### src/rtl/mem_stage_access.sv
// mem_stage_access: MEM pipeline stage with a req/ack data-memory port.
//
// Takes the EX/MEM register outputs and runs the lw/lb/sw data access over
// a registered req/ack handshake. While the access is outstanding, upstream
// stages are stalled and bubbles are fed into the internal MEM/WB register.
// Non-memory instructions pass straight through with no stall.
//
// Parameters:
//   TIMEOUT_CYCLES  REQ cycles without ack before the access is aborted (1..255)
// Optional build macro:
//   MISALIGN_TRAP_EN  trap misaligned lw/sw (no request, mem_err pulse)
//
// Ports:
//   clk, reset                       clock, synchronous active-high reset
//   MEM_*                            EX/MEM register contents
//   mem_req/we/addr/wdata            memory request (registered)
//   mem_ack/rdata                    memory response
//   stall                            hold PC, IF/ID, ID/EX, EX/MEM
//   mem_err                          one-cycle pulse on timeout or trap
//   WB_*                             MEM/WB register contents
module mem_stage_access #(
  parameter int unsigned TIMEOUT_CYCLES = 16
) (
  input  logic        clk,
  input  logic        reset,
  input  logic        MEM_MemRead,
  input  logic        MEM_MemWrite,
  input  logic [31:0] MEM_WriteData,
  input  logic [4:0]  MEM_WriteAddr,
  input  logic [1:0]  MEM_MemtoReg,
  input  logic        MEM_RegWrite,
  input  logic [31:0] MEM_ALU_out,
  input  logic [31:0] MEM_PC_Plus_4,
  input  logic        MEM_LwLb,
  output logic        mem_req,
  output logic        mem_we,
  output logic [31:0] mem_addr,
  output logic [31:0] mem_wdata,
  input  logic        mem_ack,
  input  logic [31:0] mem_rdata,
  output logic        stall,
  output logic        mem_err,
  output logic        WB_RegWrite,
  output logic [4:0]  WB_WriteAddr,
  output logic [1:0]  WB_MemtoReg,
  output logic [31:0] WB_ALU_out,
  output logic [31:0] WB_MemData,
  output logic [31:0] WB_PC_Plus_4
);

  localparam logic [7:0] TimeoutLast = 8'(TIMEOUT_CYCLES - 1);

  typedef enum logic [1:0] {StIdle, StReq, StDone} state_e;

  state_e      state_q, state_d;
  logic [7:0]  cnt_q, cnt_d;
  logic        req_q, req_d;
  logic        we_q, we_d;
  logic [31:0] addr_q, addr_d;
  logic [31:0] wdata_q, wdata_d;
  logic [31:0] rdata_q, rdata_d;
  logic        err_q, err_d;

  logic        wb_regwrite_q, wb_regwrite_d;
  logic [4:0]  wb_waddr_q, wb_waddr_d;
  logic [1:0]  wb_memtoreg_q, wb_memtoreg_d;
  logic [31:0] wb_alu_q, wb_alu_d;
  logic [31:0] wb_memdata_q, wb_memdata_d;
  logic [31:0] wb_pc4_q, wb_pc4_d;

  logic        mem_op;
  logic        is_load;
  logic        trap;
  logic [7:0]  lane_byte;
  logic [31:0] load_data;

  assign mem_op  = MEM_MemRead | MEM_MemWrite;
  // Read and write together behaves as a store.
  assign is_load = MEM_MemRead & ~MEM_MemWrite;

`ifdef MISALIGN_TRAP_EN
  assign trap = mem_op && (MEM_MemWrite || !MEM_LwLb) && (MEM_ALU_out[1:0] != 2'b00);
`else
  assign trap = 1'b0;
`endif

  // DONE releases the stall so the pipeline advances past the finished access.
  assign stall = mem_op && (state_q != StDone) && !trap;

  always_comb begin
    lane_byte = rdata_q[7:0];
    case (MEM_ALU_out[1:0])
      2'd0:    lane_byte = rdata_q[7:0];
      2'd1:    lane_byte = rdata_q[15:8];
      2'd2:    lane_byte = rdata_q[23:16];
      default: lane_byte = rdata_q[31:24];
    endcase
    load_data = MEM_LwLb ? {{24{lane_byte[7]}}, lane_byte} : rdata_q;
  end

  always_comb begin
    state_d = state_q;
    cnt_d   = cnt_q;
    req_d   = req_q;
    we_d    = we_q;
    addr_d  = addr_q;
    wdata_d = wdata_q;
    rdata_d = rdata_q;
    err_d   = 1'b0;

    case (state_q)
      StIdle: begin
        if (trap) begin
          err_d = 1'b1;
        end else if (mem_op) begin
          state_d = StReq;
          req_d   = 1'b1;
          we_d    = MEM_MemWrite;
          addr_d  = {MEM_ALU_out[31:2], 2'b00};
          wdata_d = MEM_WriteData;
          cnt_d   = 8'd0;
        end
      end
      StReq: begin
        // Ack wins over a timeout expiring in the same cycle.
        if (mem_ack) begin
          rdata_d = mem_rdata;
          req_d   = 1'b0;
          cnt_d   = 8'd0;
          state_d = StDone;
        end else if (cnt_q == TimeoutLast) begin
          rdata_d = 32'd0;
          req_d   = 1'b0;
          err_d   = 1'b1;
          cnt_d   = 8'd0;
          state_d = StDone;
        end else begin
          cnt_d = cnt_q + 8'd1;
        end
      end
      StDone:  state_d = StIdle;
      default: state_d = StIdle;
    endcase
  end

  always_comb begin
    wb_regwrite_d = 1'b0;
    wb_waddr_d    = 5'd0;
    wb_memtoreg_d = 2'd0;
    wb_alu_d      = 32'd0;
    wb_memdata_d  = 32'd0;
    wb_pc4_d      = 32'd0;
    if (!stall) begin
      wb_regwrite_d = MEM_RegWrite && !trap;
      wb_waddr_d    = MEM_WriteAddr;
      wb_memtoreg_d = MEM_MemtoReg;
      wb_alu_d      = MEM_ALU_out;
      wb_pc4_d      = MEM_PC_Plus_4;
      wb_memdata_d  = (is_load && !trap) ? load_data : 32'd0;
    end
  end

  always_ff @(posedge clk) begin
    if (reset) begin
      state_q       <= StIdle;
      cnt_q         <= 8'd0;
      req_q         <= 1'b0;
      we_q          <= 1'b0;
      addr_q        <= 32'd0;
      wdata_q       <= 32'd0;
      rdata_q       <= 32'd0;
      err_q         <= 1'b0;
      wb_regwrite_q <= 1'b0;
      wb_waddr_q    <= 5'd0;
      wb_memtoreg_q <= 2'd0;
      wb_alu_q      <= 32'd0;
      wb_memdata_q  <= 32'd0;
      wb_pc4_q      <= 32'd0;
    end else begin
      state_q       <= state_d;
      cnt_q         <= cnt_d;
      req_q         <= req_d;
      we_q          <= we_d;
      addr_q        <= addr_d;
      wdata_q       <= wdata_d;
      rdata_q       <= rdata_d;
      err_q         <= err_d;
      wb_regwrite_q <= wb_regwrite_d;
      wb_waddr_q    <= wb_waddr_d;
      wb_memtoreg_q <= wb_memtoreg_d;
      wb_alu_q      <= wb_alu_d;
      wb_memdata_q  <= wb_memdata_d;
      wb_pc4_q      <= wb_pc4_d;
    end
  end

  assign mem_req      = req_q;
  assign mem_we       = we_q;
  assign mem_addr     = addr_q;
  assign mem_wdata    = wdata_q;
  assign mem_err      = err_q;
  assign WB_RegWrite  = wb_regwrite_q;
  assign WB_WriteAddr = wb_waddr_q;
  assign WB_MemtoReg  = wb_memtoreg_q;
  assign WB_ALU_out   = wb_alu_q;
  assign WB_MemData   = wb_memdata_q;
  assign WB_PC_Plus_4 = wb_pc4_q;

endmodule
### config.mk
export PLATFORM = asap7
export DESIGN_NAME = mem_stage_access
export DESIGN_NICKNAME = d
export VERILOG_FILES = /design/src/rtl/mem_stage_access.sv
export SDC_FILE = /design/constraint.sdc
export NUM_CORES = 1
export LEC_CHECK = 0
export BUFFER_PORTS_ARGS = -buffer_cell BUFx2_ASAP7_75t_R
export CORE_MARGIN = 1
export CORE_UTILIZATION = 40
export CORNER = TC
export DETAILED_ROUTE_END_ITERATION = 7
export PLACE_DENSITY = 0.7
export SYNTH_ARGS = -nofsm -noshare
export SYNTH_HDL_FRONTEND = slang
export SYNTH_SLANG_ARGS = --single-unit
### constraint.sdc
# times in ps, capacitances in fF
create_clock -name clk -period 270 [get_ports clk]
set_input_delay 27 -clock clk [delete_from_list [all_inputs] [get_ports clk]]
set_output_delay 27 -clock clk [all_outputs]
set_load 2 [all_outputs]
## After elaboration in Yosys (flattened, before gate mapping)

Index checks and enable logic that the tools add are counted.
W data, S select, Z words.

- Add/sub/neg operators: 1
- Eq/ne operators: 7
- Mux-type cells: 17
- Bitwise logic cells: 5
- Reductions and logical operators: 13

Operators with widths:

| cell | count |
|---|---|
| $mux W32 | 3 |
| $mux W8 | 3 |
| $pmux W8 S3 | 1 |
| $pmux W8 S2 | 1 |
| $add A8 B1 Y8 const B | 1 |
| $eq A8 B4 Y1 const B | 1 |
| $reduce_and A2 Y1 | 4 |
| $mux W2 | 3 |
| $reduce_or A3 Y1 | 2 |
| $eq A2 B1 Y1 const B | 2 |
| $logic_not A2 Y1 | 2 |
| $mux W1 | 4 |
| $ne A2 B2 Y1 const B | 2 |
| $pmux W2 S2 | 1 |
| $reduce_bool A2 Y1 | 2 |
| $ne A3 B3 Y1 const B | 1 |
| $not A1 Y1 | 3 |
| $reduce_and A3 Y1 | 1 |
| $eq A2 B2 Y1 const B | 1 |
| $pmux W1 S2 | 1 |
| $reduce_or A2 Y1 | 1 |
| $and A1 B1 Y1 | 1 |
| $logic_and A1 B1 Y1 | 1 |
| $or A1 B1 Y1 | 1 |

- Register bits after elaboration: 211
- Logic and storage cells: 57

## Logic depth before layout (Yosys ltp)

Gate-level depths: netlist of the first run.

- Depth after elaboration: 4
- Gate-level depth with buffers: 6
- Mapped depth without buffers: 4

## Worst setup path before layout of the first run

No wires, ideal clock.

- Path type: flip-flop to flip-flop
- From: reg state_q[1]
- To: reg wb_memdata_q[11], in the netlist WB_MemData[11]
- Library setup time: 18.0 ps
- Arrival time: 238.3 ps
- Slack: 13.7 ps
- Cell stages (with the launch flop): 6
- Path buffers: 1
- Path through: DFFHQNx1 -> INVx1 -> AND5x2 -> OA31x2 -> BUFx2 -> OA21x2

- Word-level cells in the longest chain between the ends: 3

Ends and longest elaborated chain:

| element | RTL line | RTL |
|---|---|---|
| start: declaration | 55 | `state_e state_q, state_d;` |
| start signal: assignment | 165 | `state_q <= StIdle;` |
| start signal: assignment | 180 | `state_q <= state_d;` |
| $ne A2 B2 Y1 | 88 | `assign stall = mem_op && (state_q != StDone) && !trap;` |
| $logic_and A1 B1 Y1 | 88 |  |
| $reduce_or A3 Y1 (no line) | -- |  |
| end signal: assignment | 192 | `wb_memdata_q <= wb_memdata_d;` |
| end: declaration | 68 | `logic [31:0] wb_memdata_q, wb_memdata_d;` |

No other way between the ends.
A chain may end at the register's enable or synchronous reset.

## Final worst setup path of the first run

- From: reg state_q[1]
- To: reg wdata_q[28], in the netlist mem_wdata[28]

- Word-level cells in the longest chain between the ends: 2

Ends and longest elaborated chain:

| element | RTL line | RTL |
|---|---|---|
| $logic_not A2 Y1 | 111 | `case (state_q)` |
| $reduce_and A2 Y1 (no line) | -- |  |
| end signal: assignment | 185 | `wdata_q <= wdata_d;` |
| end: declaration | 60 | `logic [31:0] wdata_q, wdata_d;` |

No other way between the ends.

==> results.md, run 1 <==
- The clock slew at the register clock pins of the worst setup and hold paths is 16 ps.
- The number of levels the H-tree was split into is 1.
- After the last flow step, the layout net total stands at 1773.
- The count of yosys warnings during synthesis is 1.
- Global routing finished with a remaining overflow of 0.
- The initialized floorplan defines 61 standard-cell rows.
- At the placement stage, the worst setup path has a slack of 12.75 ps.
- The post-route non-filler standard cell count is 1770.
- The wire length of the first global-routing pass is 4384 microns.
- The worst path buffer plus inverter count is 3.
- The worst IR drop on VDD is 7.221 mV.
- The die width is 18.63 microns.
- Counting flops and latches in the post-synthesis netlist gives 211.
- The first TritonRoute pass finished after 4 iterations.
- The final total power is 2.226 mW.
- The checks that failed: setup timing.
- The cell with the largest stage delay on the worst path is DFFHQNx1.
- The number of buffers created by CTS is 25.
- The average vias per placed instance is 5.886.
- The congestion estimate from routability-driven global placement came to 0.5641.
- The library cells used most frequently in the layout, excluding fill and tap cells, are 813 x BUFx2, 212 x INVx1, 211 x DFFHQNx1.
- The final clock period utilization by the worst path is 1.085.
- The number of nets with antenna violations after detailed routing is 0.
- The number of cells on the worst reg-to-reg path is 6.
- The area enclosed by the die boundary is 347.2 sq um.
- The layout has 1142 filler cells.
- The length of routed M3 wiring is 1711 microns.
- The total M4 wirelength after detailed routing is 445 microns.
- The worst hold path belongs to the class input pin to flip-flop.
- Counting every instance in the synthesized netlist gives 827.
- The final hold violation count came to 0.
- Measured along the y axis, the die boundary spans 18.63 microns.
- The reported leakage power is 168.3 nW.
- The worst setup path is launched from a flip-flop.
- The TritonCTS sink count is 211.
- Along the worst hold path, the cell count comes to 5.
- Walking the worst path, the cells encountered are INVx1, OR3x1, BUFx12f, NAND2x1, OA211x2, BUFx2.
- The clock tree root driver cell is BUFx4.
- The count of max-cap constraint violations is 0.
- The area of the core is 273.0 sq um.
- Clock latency on the worst-skew pair, taken at its later pin, is 97 ps.
- The initial utilization of the core area, before any placement, comes to 0.4053.
- The sum of routed wire length over all layers is 3375 microns.
- After layout, the minimum clock period comes to 293.0 ps.
- Leaving out fill and tap cells, the most frequent cell in the layout is BUFx2.
- Summing over every cut layer, the via total after detailed routing is 10420.
- The mean post-synth cell area is 0.1338 sq um.
- The number of max-slew violations in the final report is 0.
- The ratio of total power to cell area is 12540 mW/mm^2.
- The global-route total usage across every layer is 0.09699.
- The number of global-route vias before repair is 9106.
- Among cell families on the critical path, the largest total delay comes from simple AND/OR/NAND/NOR gates.
- Summed over all nets, the half-perimeter wirelength after detailed placement is 1875 microns.
- The worst setup path is captured at a flip-flop.
- Of the cells placed in the final design, the portion with a size suffix greater than 1 is 0.6523.
- For this run, the top clock speed supported by timing is 3413 MHz.
- For the worst setup path, the data required time is 355 ps.
- The wire length the detailed router placed on M2 is 1036 microns.
- The maximum number of pins on one net before global-route repair is 86.
- Dividing the detail-routed wire length by the instance count gives 1.907 microns.
- Of all nets on the critical path, the largest fanout is 85.
- The count of final setup violators is 30.
- In this run, placement finished with an instance count of 1229.
- The total standard cell area after synthesis is 110.7 sq um.
- In this run, the number of DRC markers left after iteration 0 of detailed routing was 208.
- Setup repair after global routing left no endpoint under its margin.
- On the worst path, the slowest cell contributes a delay of 55 ps.
- Counting buffers and inverters, the worst setup path is 6 cells deep.
- The clock arrives with 8.273 ps of skew.
- The arrival time reported for the critical path endpoint is 378 ps.
- The area added between synthesis and finish is 60.46%.
- The flow ran to the end, but the final reports show violations.
- For this run, the register share of the synthesized area comes to 0.5560.
- 0 antenna diodes ended up in the layout.
- The distinct cell type count after synthesis is 27.
- Input and output buffers added on the ports amount to 311.
- The clock tree from TritonCTS is built.
- The pin slew with the least headroom to its limit is 154.7 ps.
- No sink is reached through more buffers than the 3 on the longest clock path.
- The number of ports placed on the die boundary is 314.
- The worst relative slew slack is 0.5167.
- In the routed design, unresolved DRC markers number 0.
- The critical path is of the flip-flop to flip-flop type.
- The smallest setup slack after layout is -22.96 ps.
[layer usage]
layer | GRT usage | vias up | part of all wire
M7 | 0 | - | 0
M6 | 0 | 0 | 0
M5 | 0.03288 | 0 | 0.054
M4 | 0.05890 | 216 | 0.13
M3 | 0.1981 | 792 | 0.51
M2 | 0.1867 | 5233 | 0.31
M1 | - | 4178 | -
[stage by stage]
stage | utilization | hold slack [ps] | setup TNS [ps] | cell area, sq um
global route | 0.6503 | 0.08085 | 0 | 177.6
detailed placement | 0.4939 | 50.99 | 0 | 134.9
CTS | 0.5850 | -47.21 | 0 | 159.7
floorplan | - | 21.71 | 0 | 110.7
finish | 0.6503 | 5.664 | -190.0 | 177.6
global placement | 0.4939 | 50.80 | 0 | 134.9
[synth_stat cells (all sizes together)]
cell type  instances  area share
AND3              14       0.011
OR5                1      0.0011
AO21               3      0.0024
NOR2               9      0.0071
OA31               2      0.0040
NOR3               1      0.0014
AND5               1      0.0026
AO32              32       0.034
OAI21              1      0.0011
AOI21              2      0.0021
AOI221             1      0.0018
DFFHQN           211        0.56
TIELO              1     0.00040
INV              214       0.085
OR3                3      0.0024
AND4               3      0.0028
OR4                2      0.0018
OR2                2      0.0016
OA211             75       0.079
OA21              43       0.040
XNOR2              3      0.0043
BUF               51       0.036
AND2              73       0.058
NAND2             76       0.060
AOI211             3      0.0047
[final cells by class]
type / count / area, sq um / share of cell area
Sequential cell: 211 / 61.53 / 0.3465
Tap cell: 122 / 3.558 / 0.02003
Clock inverter: 1 / 0.07290 / 0.0004105
Tie cell: 2 / 0.08748 / 0.0004927
Multi-Input combinational cell: 350 / 35.87 / 0.2020
Clock buffer: 43 / 6.124 / 0.03449
Inverter: 214 / 9.390 / 0.05288
Timing Repair Buffer: 827 / 60.94 / 0.3432
[worst min-delay path: stages]
cell and delay [ps]:
BUFx2 15, BUFx2 17, BUFx2 17, BUFx2 17
AO32x1 23
[final timing paths]
check	start	to	slack [ps]
worst min-delay path	mem_rdata[10]	rdata_q[10]$_SDFFE_PP0P_	6
worst min register to register	mem_req$_SDFFE_PP0P_	mem_req$_SDFFE_PP0P_	63
worst max register to register	state_q[1]$_SDFFE_PP0P_	mem_wdata[28]$_SDFFE_PP0P_	-23
worst max-delay path	state_q[1]$_SDFFE_PP0P_	mem_wdata[28]$_SDFFE_PP0P_	-23
[report_power, final]
part           switching, mW  internal [mW]  leakage [nW]  total (mW)
Clock                  0.326          0.412          8.01       0.738
Sequential            0.0345           1.01          47.0        1.04
Combinational          0.203          0.243           113       0.447
[logic make-up after synthesis]
family | synth area share
AOI/OAI and AO/OA | 0.1685
buffers and inverters | 0.1211
DFF | 0.5560
xor gates and xnor gates | 0.004348
and+or+nand+nor | 0.1497
other | 0.0003953
[timing repair]
| item | CTS | global route |
|---|---|---|
| gates resized for setup | 0 | 5 |
| setup buffers | 0 | 2 |
| hold buffers | 256 | 239 |
| setup endpoints to repair | 0 | 47 |
| endpoints found under the hold margin | 190 | 177 |
[flip-flops by register name, summed over array words and instances, names as in the netlist]
| name | cells |
|---|---|
| WB_WriteAddr | 5 |
| mem_wdata | 32 |
| WB_MemtoReg | 2 |
| cnt_q | 8 |
| WB_RegWrite | 1 |
| rdata_q | 32 |
| mem_err | 1 |
| mem_req | 1 |
| WB_PC_Plus_4 | 32 |
| WB_ALU_out | 32 |
| mem_we | 1 |
| WB_MemData | 32 |
| mem_addr | 30 |
| state_q | 2 |
Note: power is estimated with default switching activity, not from simulation.
==> inputs of run 2 (changes only) <==
PLACE_DENSITY = not set   (was 0.7)
PLACE_DENSITY_LB_ADDON = 0.2   (was not set)
==> run 2 against run 1 <==
  * The flow still finishes with violations (setup timing)
  * Cell area about the same
  * First-iteration DRC count down 5.8%
  * Clock skew shrank 0.98 ps
  * Routed wire length decreased by 11%
  * Utilization about the same
  * Register-to-register slack better by 12 ps
  * Setup slack improved by 12 ps
  * Sequential power barely moved
  * Clock power is essentially flat
==> results.md, run 2 (synthesis gave the netlist of run 1 again) <==
- Status: finished with violations (unchanged).
- Failing checks: setup timing (unchanged).
- The fmax was 3565 MHz (was 3413 MHz).
- The clock latency of the later-clocked register in the worst-skew pair was 96 ps (was 97 ps).
- The residual DRC count came to 0 (unchanged).
- The clock tree from TritonCTS is built (unchanged).
- The worst IR drop on VDD was 7.929 mV (was 7.221 mV).
- The part of the total power dissipated in the clock network is 0.332 (was 0.331).
- The maximum number of pins on one net before global-route repair came to 73 (was 86).
- The clock tree skew after final layout is 7.289 ps (was 8.273 ps).
- The type of element capturing the critical path is a flip-flop (unchanged).
- The total number of vias came to 10010 (was 10420).
- The smallest setup slack after layout is -10.52 ps (was -22.96 ps).
- The switching power as a share of total power is 0.2480 (was 0.2531).
- The final hold violation count is 0 (unchanged).
- The wire length of the first global-routing pass is 4132 microns (was 4384 microns).
- Highest-count cells in the layout ignoring fill and taps: 809 x BUFx2, 213 x INVx1, 211 x DFFHQNx1 (was 813 x BUFx2, 212 x INVx1, 211 x DFFHQNx1).
- The initial cell density of the core was 0.4053 (unchanged).
- The cell depth of the worst hold path is 5 (unchanged).
- The sum of routed wire length over all layers was 3014 microns (was 3375 microns).
- The total M4 wirelength after detailed routing is 384 microns (was 445 microns).
- The TritonCTS sink count is 211 (unchanged).
- The reported leakage power is 169.9 nW (was 168.3 nW).
- The number of ports placed on the die boundary is 314 (unchanged).
- The number of nets with antenna violations after detailed routing is 0 (unchanged).
- The area added between synthesis and finish came to 60.41% (was 60.46%).
- The origin of the worst setup path is state_q[1]$_SDFFE_PP0P_ (unchanged).
- The wire length the detailed router placed on M2 is 986 microns (was 1036 microns).
- The portion of total power attributed to combinational logic was 0.200 (was 0.201).
- The number of design-rule violations left by the first detailed-router iteration is 196 (was 208).
- The sequential power share is 0.468 (about the same).
- The iteration count of the initial detailed-routing pass is 4 (unchanged).
- The pin slew with the least headroom to its limit is 182.5 ps (was 154.7 ps).
- The number of global-route vias before repair was 8846 (was 9106).
- The length of routed M3 wiring is 1469 microns (was 1711 microns).
- The area enclosed by the die boundary is 347.2 sq um (unchanged).
- The highest net fanout along the worst path is 72 (was 85).
- The maximum clock insertion buffer count is 3 (unchanged).
- The last weighted congestion value of the routability-driven placer came to 0.5533 (was 0.5641).
- The beginning of the worst register-to-register path is state_q[1]$_SDFFE_PP0P_ (unchanged).
- The number of levels the H-tree was split into is 1 (unchanged).
- The floorplan row count was 61 (unchanged).
- The worst hold slack is 5.718 ps (was 5.664 ps).
- The worst min-delay path class is input pin to flip-flop (unchanged).
- The average vias per placed instance was 5.669 (was 5.886).
- The detailed placement HPWL is 1781 microns (was 1875 microns).
- The startpoint of the worst hold path is reset (was mem_rdata[10]).
- The internal power is 1.669 mW (was 1.663 mW).
- The number of buffers created by CTS is 25 (unchanged).
- The final setup TNS was -219.1 ps (was -190.0 ps).
- The final layout net count is 1768 (was 1773).
- The clock tree root driver cell is BUFx4 (unchanged).
- The area of the core is 273.0 sq um (unchanged).
- The number of cells on the worst reg-to-reg path is 6 (unchanged).
- The count of max-cap constraint violations was 0 (unchanged).
- The number of antenna repair diodes came to 0 (unchanged).
- The number of max-slew violations in the final report is 0 (unchanged).
- The arrival time reported for the critical path endpoint is 363 ps (was 378 ps).
- The final period demand of the worst path was 280.5 ps (was 293.0 ps).
- The die width is 18.63 microns (unchanged).
- The ratio of total power to cell area came to 12510 mW/mm^2 (was 12540 mW/mm^2).
- The wire length per cell after detailed routing is 1.708 microns (was 1.907 microns).
- The final clock period utilization by the worst path is 1.039 (was 1.085).
- The category of the most critical setup path is flip-flop to flip-flop (unchanged).
- The worst relative slew slack is 0.4295 (was 0.5167).
- The count of final setup violators is 35 (was 30).
- The type of element launching the critical path is a flip-flop (unchanged).
- The clock slew at the register clock pins of the worst setup and hold paths is 15 ps (was 16 ps).
- The final global-route overflow total was 0 (unchanged).
- The count of buffers inserted at the top-level ports was 311 (unchanged).
- The most frequent standard cell in the layout excluding fill and tap cells is BUFx2 (unchanged).
- The die height was 18.63 microns (unchanged).
- The fraction of layout instances using a drive strength above 1 is 0.6488 (was 0.6523).
- The data required time at the worst endpoint came to 353 ps (was 355 ps).
- The global-route total usage across every layer came to 0.09051 (was 0.09699).
- The net load switching power is 550.6 uW (was 563.5 uW).
==> run 2: changes by cell type in the layout (fill, tap and decap cells not counted), moves of 3 or more <==
cell,change
AND2x2,-7
AND2x4,+7
BUFx2,-4
BUFx4f,-3
NAND2x1,+3
NAND2x2,-3
==> run 2: power by group through the flow <==
stage          clock [mW]  sequential (mW)  combinational, mW
2_1_floorplan           0             1.07              0.210
3_3_place_gp            0             1.07              0.316
3_5_place_dp            0             1.07              0.317
4_1_cts             0.745             1.04              0.376
5_1_grt             0.775             1.04              0.464
6_report            0.737             1.04              0.443
==> run 2: worst paths after layout <==
kind,to,slack (ps)
max,WB_PC_Plus_4[16]$_SDFF_PP0_,-11
min reg2reg,mem_req$_SDFFE_PP0P_,61
max reg2reg,WB_PC_Plus_4[16]$_SDFF_PP0_,-11
min,mem_req$_SDFFE_PP0P_,6
==> run 2: critical path: stages (launching register included) <==
cell      delay, ps
DFFHQNx1         54
BUFx3            26
OA21x2           27
NOR2x1           13
BUFx6f           32
AND2x2           45
BUFx2            20
==> run 2: routing by layer <==
metal / share of wire / global-route usage / vias to the layer above
M7: 0 / 0 / -
M6: 0 / 0 / 0
M5: 0.057 / 0.03146 / 2
M4: 0.13 / 0.05867 / 223
M3: 0.49 / 0.1796 / 612
M2: 0.33 / 0.1764 / 5001
M1: - / - / 4168
==> run 2: layout make-up <==
cell class / instances / area (sq um)
Tie cell: 2 / 0.08748
Inverter: 214 / 9.375
Sequential cell: 211 / 61.53
Fill cell: 1293 / 95.53
Tap cell: 122 / 3.558
Clock buffer: 44 / 6.197
Timing Repair Buffer: 822 / 60.67
Multi-Input combinational cell: 350 / 36.10
==> run 2: stage by stage <==
| step | total power [mW] | area [sq um] | std cells | setup WS, ps | util |
|---|---|---|---|---|---|
| global placement | 1.385 | 135.0 | 1231 | 19.42 | 0.4946 |
| floorplan | 1.276 | 110.7 | 828 | 13.71 | - |
| finish | 2.220 | 177.5 | 1765 | -10.52 | 0.6501 |
| detailed placement | 1.385 | 135.0 | 1231 | 16.21 | 0.4946 |
| CTS | 2.161 | 160.0 | 1532 | 4.056 | 0.5859 |
| global route | 2.281 | 177.5 | 1765 | -11.55 | 0.6501 |
==> run 2: repair_timing <==
action                     CTS  global route
setup endpoints to repair    0            52
resized for setup            0             8
hold endpoints to repair   180           156
hold buffers               257           231
setup buffers                0             2
==> inputs of run 3 (changes only) <==
REMOVE_ABC_BUFFERS = 1   (was not set)
==> run 3 against run 2 <==
  * The run still ends with setup timing unresolved
  * Sequential power barely moved
  * Hold slack improved by 1.0 ps
  * Cell count rose by 0.28%
  * Critical endpoint is now WB_WriteAddr[1]$_SDFF_PP0_
==> results.md, run 3 (synthesis gave the netlist of run 1 again) <==
- Status: finished with violations (unchanged).
- Failing checks: setup timing (unchanged).
- The pre-CTS setup slack came to 21.42 ps (was 16.21 ps).
- The smallest setup slack after layout was -8.218 ps (was -10.52 ps).
- The floorplan row count is 61 (unchanged).
- The clock tree from TritonCTS is built (unchanged).
- The worst min-delay path class is input pin to flip-flop (unchanged).
- The category of the most critical setup path is flip-flop to flip-flop (unchanged).
- The highest net fanout along the worst path is 72 (unchanged).
- The worst hold slack came to 6.714 ps (was 5.718 ps).
- The number of ports placed on the die boundary came to 314 (unchanged).
- The worst flop-to-flop path endpoint was WB_WriteAddr[1]$_SDFF_PP0_ (was WB_PC_Plus_4[16]$_SDFF_PP0_).
- The type of element launching the critical path is a flip-flop (unchanged).
- The slack of the worst reg-to-reg path is -8 ps (was -11 ps).
- Highest-count cells in the layout ignoring fill and taps: 810 x BUFx2, 212 x INVx1, 211 x DFFHQNx1 (was 809 x BUFx2, 213 x INVx1, 211 x DFFHQNx1).
- The die height was 18.63 microns (unchanged).
- The most frequent standard cell in the layout excluding fill and tap cells is BUFx2 (unchanged).
- The wire length the detailed router placed on M2 is 1037 microns (was 986 microns).
- The maximum number of pins on one net before global-route repair is 74 (was 73).
- The number of buffers created by CTS is 26 (was 25).
- The ratio of total power to cell area is 12660 mW/mm^2 (was 12510 mW/mm^2).
- The length of routed M3 wiring was 1523 microns (was 1469 microns).
- The total number of vias came to 10170 (was 10010).
- The final global-route overflow total is 0 (unchanged).
- The worst IR drop on VDD is 10.38 mV (was 7.929 mV).
- The startpoint of the worst hold path is mem_rdata[4] (was reset).
- The clock latency of the later-clocked register in the worst-skew pair is 96 ps (about the same).
- The clock tree skew after final layout came to 6.474 ps (was 7.289 ps).
- The worst path buffer plus inverter count is 3 (unchanged).
- The final setup TNS is -101.6 ps (was -219.1 ps).
- The global-route total usage across every layer is 0.09289 (was 0.09051).
- The data required time at the worst endpoint was 358 ps (was 353 ps).
- The final period demand of the worst path was 278.2 ps (was 280.5 ps).
- The number of antenna repair diodes was 0 (unchanged).
- The last weighted congestion value of the routability-driven placer is 0.5486 (was 0.5533).
- The final layout net count is 1771 (was 1768).
- The clock slew at the register clock pins of the worst setup and hold paths came to 15 ps (about the same).
- The iteration count of the initial detailed-routing pass is 6 (was 4).
- The residual DRC count is 0 (unchanged).
- The clock tree root driver cell is BUFx4 (unchanged).
- The count of max-cap constraint violations is 0 (unchanged).
- The die width was 18.63 microns (unchanged).
- The fmax is 3594 MHz (was 3565 MHz).
- The area of the core is 273.0 sq um (unchanged).
- The average vias per placed instance is 5.747 (was 5.669).
- The TritonCTS sink count is 211 (unchanged).
- The number of max-slew violations in the final report is 0 (unchanged).
- The final clock period utilization by the worst path is 1.030 (was 1.039).
- The cell with the largest stage delay on the worst path is DFFHQNx1 (unchanged).
- The number of global-route vias before repair is 8814 (was 8846).
- The count of buffers inserted at the top-level ports is 311 (unchanged).
- The final total power was 2.255 mW (was 2.220 mW).
- The pin slew with the least headroom to its limit was 166.9 ps (was 182.5 ps).
- The initial cell density of the core came to 0.4053 (unchanged).
- The cell depth of the worst hold path is 5 (unchanged).
- The largest stage delay on the critical path is 57 ps (was 54 ps).
- The number of cells on the worst reg-to-reg path is 6 (unchanged).
- The sum of routed wire length over all layers is 3136 microns (was 3014 microns).
- The reported leakage power is 168.9 nW (was 169.9 nW).
- The number of levels the H-tree was split into is 1 (unchanged).
- The wire length per cell after detailed routing is 1.772 microns (was 1.708 microns).
- The maximum clock insertion buffer count is 3 (unchanged).
- The number of design-rule violations left by the first detailed-router iteration is 174 (was 196).
- The count of final setup violators came to 25 (was 35).
- The arrival time reported for the critical path endpoint is 367 ps (was 363 ps).
- The fraction of layout instances using a drive strength above 1 is 0.6505 (was 0.6488).
- CP cell instances: INVx2, OA21x2, NOR2x1, BUFx10, AND2x2, BUFx2 (was BUFx3, OA21x2, NOR2x1, BUFx6f, AND2x2, BUFx2).
- The beginning of the worst register-to-register path is state_q[0]$_SDFFE_PP0P_ (was state_q[1]$_SDFFE_PP0P_).
- The final hold violation count is 0 (unchanged).
- The cell family with the largest share of critical-path delay was buffers and inverters (unchanged).
- The detailed placement HPWL is 1818 microns (was 1781 microns).
- Signal routing reaches up to M5.
- The area added between synthesis and finish was 60.94% (was 60.41%).
- The worst hold path endpoint is rdata_q[4]$_SDFFE_PP0P_ (was mem_req$_SDFFE_PP0P_).
- The wire length of the first global-routing pass is 4216 microns (was 4132 microns).
- The post-CTS setup-driven buffer insertion count came to 0 (unchanged).
- The worst relative slew slack is 0.4783 (was 0.4295).
- The number of nets with antenna violations after detailed routing came to 0 (unchanged).
- The area enclosed by the die boundary is 347.2 sq um (unchanged).
- The type of element capturing the critical path is a flip-flop (unchanged).
- The total M4 wirelength after detailed routing is 417 microns (was 384 microns).
## run 3: cell types whose count changed in the layout (fill, tap and decap cells not counted), sizes merged
cell | previous run | this run
BUF | 866 | 871
## run 3: worst max path at each step
stage | start | to | cells after the start
4_1_cts | state_q[0]$_SDFFE_PP0P_ | stall | 3
5_1_grt | state_q[0]$_SDFFE_PP0P_ | WB_WriteAddr[0]$_SDFF_PP0_ | 6
3_3_place_gp | cnt_q[3]$_SDFFE_PP0P_ | rdata_q[18]$_SDFFE_PP0P_ | 5
6_report | state_q[0]$_SDFFE_PP0P_ | WB_WriteAddr[1]$_SDFF_PP0_ | 6
2_1_floorplan | state_q[0]$_SDFFE_PP0P_ | cnt_q[6]$_SDFFE_PP0P_ | 4
3_5_place_dp | cnt_q[3]$_SDFFE_PP0P_ | rdata_q[7]$_SDFFE_PP0P_ | 5
## run 3: worst min-delay path: stages
cell and delay (ps):
BUFx2 15, BUFx2 17, BUFx2 17, BUFx2 17
AO32x1 22
## run 3: layer usage
| metal | vias to the layer above | track usage |
|---|---|---|
| M1 | 4176 | - |
| M7 | - | 0 |
| M3 | 638 | 0.1797 |
| M6 | 0 | 0 |
| M2 | 5166 | 0.1914 |
| M4 | 193 | 0.05674 |
| M5 | 0 | 0.03064 |
## run 3: stage by stage
| stage | instance area [sq um] | std cells | util |
|---|---|---|---|
| detailed placement | 135.6 | 1234 | 0.4966 |
| CTS | 160.8 | 1538 | 0.5890 |
| floorplan | 106.7 | 777 | - |
| global placement | 135.6 | 1234 | 0.4966 |
| finish | 178.1 | 1770 | 0.6523 |
| global route | 178.1 | 1770 | 0.6523 |
## run 3: what timing repair did
item / in CTS / in global routing
endpoints found under the setup margin: 0 / 39
endpoints found under the hold margin: 183 / 178
gates resized for setup: 0 / 7
hold buffers: 257 / 232
## run 3: where the power goes
part | total, mW | internal [mW] | leakage [nW] | switching (mW)
combinational | 0.454 | 0.252 | 114 | 0.201
sequential | 1.04 | 1.01 | 47.0 | 0.0336
clock | 0.760 | 0.430 | 8.30 | 0.330
## run 3: layout make-up
type / instances / area (sq um)
Fill cell: 1229 / 94.95
Inverter: 214 / 9.390
Timing Repair Buffer: 824 / 61.00
Tie cell: 2 / 0.08748
Sequential cell: 211 / 61.53
Clock buffer: 47 / 6.488
Multi-Input combinational cell: 350 / 36.04
Tap cell: 122 / 3.558
